==> src/rtl/seq_multiplier_n.sv <==
// Sequential shift-add multiplier: WIDTH x WIDTH -> 2*WIDTH product, one bit per clock.
// Define SIGNED_MULT_EN to build a two's-complement Booth radix-2 variant instead.
module seq_multiplier_n #(
    parameter int WIDTH = 8
) (
    input  logic                 clk,
    input  logic                 reset,
    input  logic                 start,
    input  logic [WIDTH-1:0]     multiplicand,
    input  logic [WIDTH-1:0]     multiplier,
    output logic [2*WIDTH-1:0]   product,
    output logic                 ready,
    output logic                 done
);

    localparam int CW = $clog2(WIDTH + 1);

    typedef enum logic {IDLE, CALC} state_t;

    state_t              state_q;
    logic [WIDTH:0]      acc_q, acc_d;
    logic [WIDTH-1:0]    q_q, q_d;
    logic [WIDTH-1:0]    m_q;
    logic [CW-1:0]       count_q;
    logic [2*WIDTH-1:0]  product_q;
    logic                ready_q;
    logic                done_q;
    logic [WIDTH:0]      sum;
`ifdef SIGNED_MULT_EN
    logic                q_m1_q, q_m1_d;
    logic [WIDTH:0]      m_ext;
`endif

    // One iteration: conditional add/subtract, then shift {acc,q} right by one.
    always_comb begin
        sum   = acc_q;
        acc_d = acc_q;
        q_d   = q_q;
`ifdef SIGNED_MULT_EN
        m_ext  = {m_q[WIDTH-1], m_q};
        q_m1_d = q_q[0];
        case ({q_q[0], q_m1_q})
            2'b01:   sum = acc_q + m_ext;
            2'b10:   sum = acc_q - m_ext;
            default: sum = acc_q;
        endcase
        acc_d = {sum[WIDTH], sum[WIDTH:1]};
`else
        // acc[WIDTH] is always 0 between iterations, so it acts as the carry-in slot.
        if (q_q[0])
            sum = acc_q + {1'b0, m_q};
        acc_d = {1'b0, sum[WIDTH:1]};
`endif
        q_d = {sum[0], q_q[WIDTH-1:1]};
    end

    always_ff @(posedge clk or posedge reset) begin
        if (reset) begin
            state_q   <= IDLE;
            acc_q     <= '0;
            q_q       <= '0;
            m_q       <= '0;
            count_q   <= '0;
            product_q <= '0;
            ready_q   <= 1'b1;
            done_q    <= 1'b0;
`ifdef SIGNED_MULT_EN
            q_m1_q    <= 1'b0;
`endif
        end else begin
            done_q <= 1'b0;
            case (state_q)
                IDLE: begin
                    if (start) begin
                        acc_q   <= '0;
                        q_q     <= multiplier;
                        m_q     <= multiplicand;
                        count_q <= CW'(WIDTH);
                        ready_q <= 1'b0;
                        state_q <= CALC;
`ifdef SIGNED_MULT_EN
                        q_m1_q  <= 1'b0;
`endif
                    end
                end
                CALC: begin
                    acc_q   <= acc_d;
                    q_q     <= q_d;
                    count_q <= count_q - CW'(1);
`ifdef SIGNED_MULT_EN
                    q_m1_q  <= q_m1_d;
`endif
                    if (count_q == CW'(1)) begin
                        product_q <= {acc_d[WIDTH-1:0], q_d};
                        done_q    <= 1'b1;
                        ready_q   <= 1'b1;
                        state_q   <= IDLE;
                    end
                end
                default: state_q <= IDLE;
            endcase
        end
    end

    assign product = product_q;
    assign ready   = ready_q;
    assign done    = done_q;

endmodule
==> config.mk <==
export PLATFORM = asap7
export DESIGN_NAME = seq_multiplier_n
export DESIGN_NICKNAME = d
export VERILOG_FILES = /design/src/rtl/seq_multiplier_n.sv
export SDC_FILE = /design/constraint.sdc
export NUM_CORES = 1
export LEC_CHECK = 0
export CAP_MARGIN = 20
export CORE_MARGIN = 2
export CORE_UTILIZATION = 30
export CORNER = TC
export DETAILED_ROUTE_END_ITERATION = 10
export DONT_BUFFER_PORTS = 1
export PLACE_DENSITY_LB_ADDON = 0.1
export RECOVER_POWER = 25
export SYNTH_ARGS = -nofsm -noshare
export SYNTH_HDL_FRONTEND = slang
export SYNTH_SLANG_ARGS = --single-unit
==> constraint.sdc <==
# times in ps, capacitances in fF
create_clock -name clk -period 310 [get_ports clk]
set_clock_uncertainty 15 [all_clocks]
set_input_delay 0 -clock clk [delete_from_list [all_inputs] [get_ports clk]]
set_output_delay 0 -clock clk [all_outputs]
set_load 0.5 [all_outputs]
==> results of run 1 <==
## flip-flops by register name (all words and copies together) (netlist names)
name     flops
product     16
acc_q        8
m_q          8
q_q          8
count_q      4
done         1
ready        1
state_q      1
## per-stage QoR
step	hold WS (ps)	util	setup slack, ps
6_report	3.88	0.398	9.67
5_1_grt	0.770	0.398	0.0299
4_1_cts	2.84	0.398	8.68
3_5_place_dp	-4.08	0.345	13.6
3_3_place_gp	-4.19	0.345	16.0
2_1_floorplan	-4.33	-	8.75
## final timing paths
check                               from    endpoint  slack, ps  depth (start not counted)
setup / recovery                acc_q[1]    acc_q[3]         10                          7
hold / removal             multiplier[1]      q_q[1]          4                          5
setup reg to reg                acc_q[1]    acc_q[3]         10                          7
hold reg to reg               product[7]  product[7]         55                          2
max in group asynchronous          reset       ready        188                          6
min in group asynchronous          reset     state_q         20                          7
## cell families after synthesis
kind of cell | Yosys count
and+or+nand+nor | 80
AOI/OAI and AO/OA | 79
buffers and inverters | 55
DFF | 47
xor gates and xnor gates | 11
adders and majority gates | 4
other | 1
## final cells by class
cell class,instances,area [um2],share of cell area
Multi-Input combinational cell,174,19.1,0.370
Sequential cell,47,17.8,0.345
Timing Repair Buffer,102,7.71,0.149
Tap cell,84,2.45,0.0474
Tie cell,47,2.06,0.0398
Inverter,37,1.62,0.0313
Clock buffer,6,0.714,0.0138
Clock inverter,2,0.175,0.00339
## cell usage in the layout, fill, tap and decap left out, drive strengths merged, types with 6 or more instances in the layout
| master | instances |
|---|---|
| AND2 | 12 |
| AO21 | 14 |
| BUF | 108 |
| OR3 | 9 |
| XOR2 | 7 |
| AO32 | 6 |
| OA211 | 12 |
| INV | 39 |
| NOR2 | 9 |
| DFFASRHQN | 47 |
| NAND2 | 33 |
| AOI21 | 8 |
| TIEHI | 47 |
| OAI21 | 9 |
| OA21 | 17 |
## worst reg2reg max path: stages, from the launching register on
cell	delay [ps]
DFFASRHQNx1	65
INVx1	22
FAx1	29
MAJx2	38
OA21x2	32
XNOR2x1	27
OR3x1	36
AO32x1	33
## power groups by stage
stage | Sequential, mW | Clock [mW] | Combinational (mW)
3_3_place_gp | 0.405 | 0 | 0.659
5_1_grt | 0.407 | 0.117 | 0.783
4_1_cts | 0.399 | 0.112 | 0.745
6_report | 0.399 | 0.109 | 0.740
2_1_floorplan | 0.384 | 0 | 0.594
3_5_place_dp | 0.405 | 0 | 0.660
## per-layer routing
| metal | vias up | track usage | share of wire |
|---|---|---|---|
| M7 | - | 0 | 0 |
| M6 | 0 | 0 | 0 |
| M5 | 0 | 0.0155 | 0.036 |
| M4 | 25 | 0.0113 | 0.052 |
| M3 | 112 | 0.0815 | 0.46 |
| M2 | 1677 | 0.105 | 0.45 |
| M1 | 1152 | - | - |
## what timing repair did
action	CTS	global route
hold buffers	82	0
setup buffers	0	0
hold endpoints to repair	60	0
==> metrics.cfg, run 1 <==
[global_route]
overflow = 0
grt_pass1_wl_mm = 1.39
grt_max_degree = 32
grt_usage = 0.0436
grt_pass1_vias = 2746

[synth]
ys_types = 34
yosysMostFrequentCell = DFFASRHQNx1
synth_ff_type = DFFASRHQNx1
ys_seq_elements = 47
synth-simple-area-share = 0.182
synth_area_um2 = 40.0
synth_top_area_share = 0.445
synth_compound_area_frac = 0.236
async_reset_ff_frac = 1.00
synthTopCellsByArea = DFFASRHQNx1 (45%), NAND2x1 (7.2%), OA21x2 (4.3%)
ys_warn_count = 1
synth_comb_area_leader = compound AO/OA/AOI/OAI gates
synth_area_leader_cell = DFFASRHQNx1
synth_xor_area_frac = 0.0444
synth-seq-area-share = 0.445
netlist_instances = 277
ys_top_cells_by_count = DFFASRHQNx1 (47), INVx1 (37), NAND2x1 (33)
syn_avg_cell_area_um2 = 0.145
synthAdderAreaFrac = 0.0149

[placed_design]
hpwl_um = 620
place_area_um2 = 44.8
port_buffers = 0
routabilityCongestion = 0.554
placed_cells = 409

[clock_tree]
cts_sinks = 47
root_buffer = BUFx4
cts_inserted_buffers = 5
htreeDepth = 2
clockBufferDepth = 2
cts_tree = done
clkTransAtPathRegs_ps = 29
cts_resized = 0
clock_latency_ps = 59

[critical_path]
cp.arrival_ps = 340
crit_buf_inv = 1
cp_max_fo = 3
cp_top_family = adder cells
max_stage_delay_ps = 65
slowest_stage = DFFASRHQNx1
path_cells = INVx1, FAx1, MAJx2, OA21x2, XNOR2x1, OR3x1, AO32x1
critical_path_required_ps = 350
cp-start-kind = flip-flop
endpoint_kind = flip-flop
criticalPathCategory = reg2reg

[sta]
setup_viol = 0
relSlewSlack = 0.564
post-route-period-util = 0.969
drv_slew = 0
clock.fmax_mhz = 3330
tightest_slew_ps = 139
hold_viol = 0
rsz0062_at_grt = false
fin_crit_ps = 300
tns_ps = 0

[power]
power_leakage_nw = 34.8
swShare = 0.391
pwr-share-seq = 0.319
ir_drop_uv = 5380
p_per_area_nw_per_um2 = 24200
p_clk_frac = 0.087
net-switching-power_uw = 488
pwr-share-comb = 0.593
p_int_uw = 760
p_total_mw = 1.25

[die]
die-height_um = 15.6
die-area_um2 = 242
start_util = 0.308
fp-row-count = 42
chipWidth_um = 15.6
io_pins = 37
core_um2 = 130

[routing]
drtIter0Drc = 74
wirelength_um = 859
vias = 2966
m3_length_um = 392
routed-wl-m4_um = 45
wl_per_cell_um = 1.72
routedLengthm2_um = 389
first_pass_iters = 2
postRouteAntennaNets = 0
viasPerCell = 5.94
drc = 0

[final_layout]
syn2layout_area_growth_pct = 29.0
final_cell_area_um2 = 51.6
nNetsFinal = 434
final_cells = 499
drive_above_1_share = 0.417
diodes = 0
n_fill_cell = 704

[run_status]
status = finished, final reports clean

[run]
drv_cap = 0

[worst_hold_path]
holdCritPathClass = in2reg

(Power assumes the default switching activity.)
==> run 2: changes to the inputs <==
--- a/config.mk
+++ b/config.mk
@@ -7,7 +7,7 @@
 export LEC_CHECK = 0
 export CAP_MARGIN = 20
 export CORE_MARGIN = 2
-export CORE_UTILIZATION = 30
+export CORE_UTILIZATION = 51
 export CORNER = TC
 export DETAILED_ROUTE_END_ITERATION = 10
 export DONT_BUFFER_PORTS = 1
==> run 2 against run 1 <==
Register-to-register slack got worse by 6 ps. Critical path type unchanged. Critical endpoint unchanged. Largest cell class unchanged. Count of clock-buffer cells in the layout grew 1. Global-route usage grew 1.4 points. Largest power group unchanged. Combinational power about the same.
==> metrics.cfg, run 2 (synthesized netlist as in run 1, its figures left out) <==
[routing]
viasPerCell = 6.15
top_layer_used = M5
postRouteAntennaNets = 0
routed-wl-m4_um = 63
wl_per_cell_um = 1.60
first_pass_iters = 4
routedLengthm2_um = 320
drtIter0Drc = 61
vias = 2948
drc = 0
wirelength_um = 767
m3_length_um = 357

[critical_path]
r2r-start = m_q[0]
r2r_slack_ps = 4
reg2reg_depth = 7
critical_path_required_ps = 348
cp-start-kind = flip-flop
cp.arrival_ps = 343
regToRegEndpoint = acc_q[3]
endpoint_kind = flip-flop
criticalPathCategory = reg2reg
cp_max_fo = 3

[sta]
clock.fmax_mhz = 3270
post-route-period-util = 0.987
fin_crit_ps = 306
hold_viol = 0
drv_slew = 0
tns_ps = 0
tightest_slew_ps = 126
rsz0062_at_grt = false
setup_viol = 0
relSlewSlack = 0.605

[placed_design]
port_buffers = 0
routabilityCongestion = 0.553
hpwl_um = 553

[global_route]
grt_max_degree = 29
grt_pass1_vias = 2720
grt_pass1_wl_mm = 1.27
overflow = 0
grt_usage = 0.0579

[die]
core_um2 = 76.0
chipWidth_um = 12.9
die-height_um = 12.9
start_util = 0.526
fp-row-count = 32
io_pins = 37
die-area_um2 = 165

[final_layout]
largest_register_ffs = 16
drive_above_1_share = 0.419
nNetsFinal = 434
diodes = 0
mostFrequentLayoutCell = BUFx2
syn2layout_area_growth_pct = 27.4
layout_common_cells = BUFx2 (88), DFFASRHQNx1 (47), TIEHIx1 (47)

[clock_tree]
cts_inserted_buffers = 5
cts_tree = done
post-cts-setup-buffers = 0
htreeDepth = 2
clkTransAtPathRegs_ps = 44
cts_sinks = 47
clockBufferDepth = 2
root_buffer = BUFx2
clock_latency_ps = 56

[worst_hold_path]
holdPathEnd = q_q[1]
worstHoldStart = multiplier[1]
holdCritPathClass = in2reg
holdPathStages = 5

[power]
ir_drop_uv = 5390
power_leakage_nw = 34.6
net-switching-power_uw = 482
p_clk_frac = 0.080
pwr-share-seq = 0.321
pwr-share-comb = 0.599
p_int_uw = 756
p_total_mw = 1.24
p_per_area_nw_per_um2 = 24300
swShare = 0.389

[run_status]
status = finished, final reports clean

[run]
drv_cap = 0

run 2: cell count changes in the layout (fill, tap and decap cells not counted), sizes merged:
cell / previous run / this run
BUF: 108 / 109
INV: 39 / 38
run 2: power groups by stage:
stage	Clock (mW)	Sequential [mW]	Combinational, mW
finish	0.0991	0.397	0.741
global route	0.105	0.404	0.777
CTS	0.0993	0.397	0.739
detailed placement	0	0.403	0.656
global placement	0	0.403	0.648
floorplan	0	0.384	0.594
run 2: timing repair:
item,4_1_cts,5_1_grt
resized for setup,0,1
endpoints found under the setup margin,0,1
endpoints found under the hold margin,76,0
hold buffers,82,0
run 2: layout make-up:
cell class	count	area, um2
clock buffer	7	0.744
clock inverter	1	0.0729
fill	411	25.0
inverter	37	1.63
multi-input combinational	174	19.1
sequential	47	17.8
tap	64	1.87
tie	47	2.06
timing repair buffer	102	7.71
run 2: worst max-delay path by stage:
stage                  start  endpoint  slack, ps  cells after the start
floorplan           acc_q[0]  acc_q[3]          9                      7
global placement    acc_q[0]  acc_q[3]         17                      7
detailed placement    m_q[0]  acc_q[3]         14                      7
CTS                 acc_q[0]  acc_q[3]          7                      7
global route          m_q[0]  acc_q[3]        0.3                      7
finish                m_q[0]  acc_q[3]          4                      7
run 2: worst max-delay path, stage by stage, from the launching register on:
cell,delay (ps)
DFFASRHQNx1,72
NOR2x1,20
FAx1,29
MAJx2,37
OA21x2,32
XNOR2x1,27
OR3x1,36
AO32x1,34
run 2: metrics by stage:
| step | hold WS, ps | utilization | setup WS (ps) | std cells | cell area, um2 |
|---|---|---|---|---|---|
| 2_1_floorplan | -4.33 | - | 8.75 | 323 | 42.0 |
| 3_3_place_gp | -4.23 | 0.581 | 17.4 | 389 | 44.2 |
| 3_5_place_dp | -4.10 | 0.581 | 14.0 | 389 | 44.2 |
| 4_1_cts | 2.51 | 0.671 | 7.08 | 479 | 51.0 |
| 5_1_grt | 2.02 | 0.671 | 0.291 | 479 | 51.0 |
| 6_report | 3.27 | 0.671 | 4.11 | 479 | 51.0 |
run 2: layer usage:
layer  global-route usage  vias up
M7                      0        -
M6                      0        0
M5                 0.0170        0
M4                 0.0173       21
M3                  0.112      165
M2                  0.136     1611
M1                      -     1151
==> run 3: changes to the inputs <==
--- a/config.mk
+++ b/config.mk
@@ -7,7 +7,7 @@
 export LEC_CHECK = 0
 export CAP_MARGIN = 20
 export CORE_MARGIN = 2
-export CORE_UTILIZATION = 51
+export CORE_UTILIZATION = 35
 export CORNER = TC
 export DETAILED_ROUTE_END_ITERATION = 10
 export DONT_BUFFER_PORTS = 1
==> run 3 against run 2 <==
Register-to-register slack improved by 5 ps. Core utilization is 21 points lower. Flip-flop and latch count is the same. Critical path depth unchanged. Power up 0.11%. Global-route usage shrank 0.94 points. Sequential power is essentially flat. Cell count rose by 2.7%. Non-clock buffer count fell by 1. First-iteration DRC count increased by 33%. Count of clock-buffer cells in the layout did not move. Critical path type unchanged. Critical endpoint unchanged. Largest power group unchanged. Highest routed layer unchanged.
==> metrics.cfg, run 3 (synthesized netlist as in run 1, its figures left out) <==
[run_status]
status = finished, final reports clean

[power]
pwr-share-comb = 0.592
ir_drop_uv = 7270
pwr-share-seq = 0.322
p_clk_frac = 0.086
power_leakage_nw = 34.8
net-switching-power_uw = 481
swShare = 0.388
p_total_mw = 1.24
p_int_uw = 758
p_per_area_nw_per_um2 = 24100

[die]
core_um2 = 112
fp-row-count = 39
start_util = 0.357
chipWidth_um = 14.7
die-height_um = 14.7
io_pins = 37
die-area_um2 = 216

[critical_path]
r2r_slack_ps = 9
critical_path_required_ps = 349
startpoint = acc_q[1]
reg2reg_depth = 7
regToRegEndpoint = acc_q[3]
cp-start-kind = flip-flop
worstSetupEndpoint = acc_q[3]
criticalPathCategory = reg2reg
endpoint_kind = flip-flop
r2r-start = acc_q[1]
cp_max_fo = 3
cp.arrival_ps = 339

[clock_tree]
clockBufferDepth = 2
clkTransAtPathRegs_ps = 27
htreeDepth = 2
cts_tree = done
cts_resized = 0
root_buffer = BUFx4
cts_sinks = 47
clock_latency_ps = 58
cts_inserted_buffers = 5

[sta]
hold_viol = 0
relSlewSlack = 0.624
fin_hold_ws_ps = 5.78
setup_viol = 0
fin_crit_ps = 301
drv_slew = 0
clock.fmax_mhz = 3320
rsz0062_at_grt = false
fin_ws_ps = 9.24
post-route-period-util = 0.970
tightest_slew_ps = 120
tns_ps = 0

[final_layout]
syn2layout_area_growth_pct = 28.4
drive_above_1_share = 0.415
mostFrequentLayoutCell = BUFx2
nNetsFinal = 433
diodes = 0
largest_register_ffs = 16
layout_common_cells = BUFx2 (85), DFFASRHQNx1 (47), TIEHIx1 (47)
final_cells = 492

[global_route]
grt_usage = 0.0485
grt_pass1_wl_mm = 1.36
grt_pass1_vias = 2790
overflow = 0
grt_max_degree = 22

[routing]
first_pass_iters = 3
drc = 0
vias = 2959
drtIter0Drc = 81
wl_per_cell_um = 1.67
wirelength_um = 821
viasPerCell = 6.01
postRouteAntennaNets = 0

[placed_design]
hpwl_um = 605
place_worst_setup_slack_ps = 14.9
routabilityCongestion = 0.570
port_buffers = 0
placed_cells = 401

[worst_hold_path]
holdCritPathClass = in2reg
worstHoldStart = multiplier[1]

[run]
drv_cap = 0

-- run 3: final cells by class --
type | count | area (um2)
Clock buffer | 7 | 0.787
Clock inverter | 1 | 0.0875
Fill cell | 639 | 60.6
Inverter | 37 | 1.62
Multi-Input combinational cell | 174 | 19.1
Sequential cell | 47 | 17.8
Tap cell | 78 | 2.27
Tie cell | 47 | 2.06
Timing Repair Buffer | 101 | 7.67
-- run 3: critical path: stages (launching register included) --
cell and delay (ps):
DFFASRHQNx1 65, INVx1 22, FAx1 29, MAJx2 38, OA21x2 32, XNOR2x1 26
OR3x1 35, AO32x1 33
-- run 3: how the worst min path moves through the flow --
stage	end	slack, ps	depth (start not counted)
after floorplan	m_q[0]	-4	1
after global placement	m_q[3]	-4	1
after CTS	q_q[7]	3	5
after global routing	q_q[1]	3	5
final	q_q[1]	6	5
after detailed placement	m_q[7]	-4	1
-- run 3: repair_timing --
| action | 4_1_cts | 5_1_grt |
|---|---|---|
| setup buffers | 0 | 0 |
| endpoints found under the hold margin | 76 | 0 |
| hold buffers | 83 | 0 |
-- run 3: power by group through the flow --
stage / Clock (mW) / Sequential (mW) / Combinational [mW]
after floorplan: 0 / 0.384 / 0.594
after global placement: 0 / 0.405 / 0.649
after global routing: 0.114 / 0.407 / 0.778
after detailed placement: 0 / 0.405 / 0.654
final: 0.106 / 0.399 / 0.734
after CTS: 0.110 / 0.400 / 0.738
-- run 3: layer usage --
layer | share of wire | up-vias | wire [um] | GRT usage
M7 | 0 | - | 0 | 0
M6 | 0 | 0 | 0 | 0
M5 | 0.037 | 0 | 30 | 0.0170
M4 | 0.056 | 26 | 46 | 0.0129
M3 | 0.46 | 95 | 380 | 0.0922
M2 | 0.44 | 1688 | 362 | 0.116
M1 | - | 1150 | - | -
-- run 3: metrics by stage --
step,util,cell area [um2]
6_report,0.459,51.4
5_1_grt,0.459,51.4
4_1_cts,0.459,51.4
3_5_place_dp,0.397,44.5
3_3_place_gp,0.397,44.5
2_1_floorplan,-,42.0
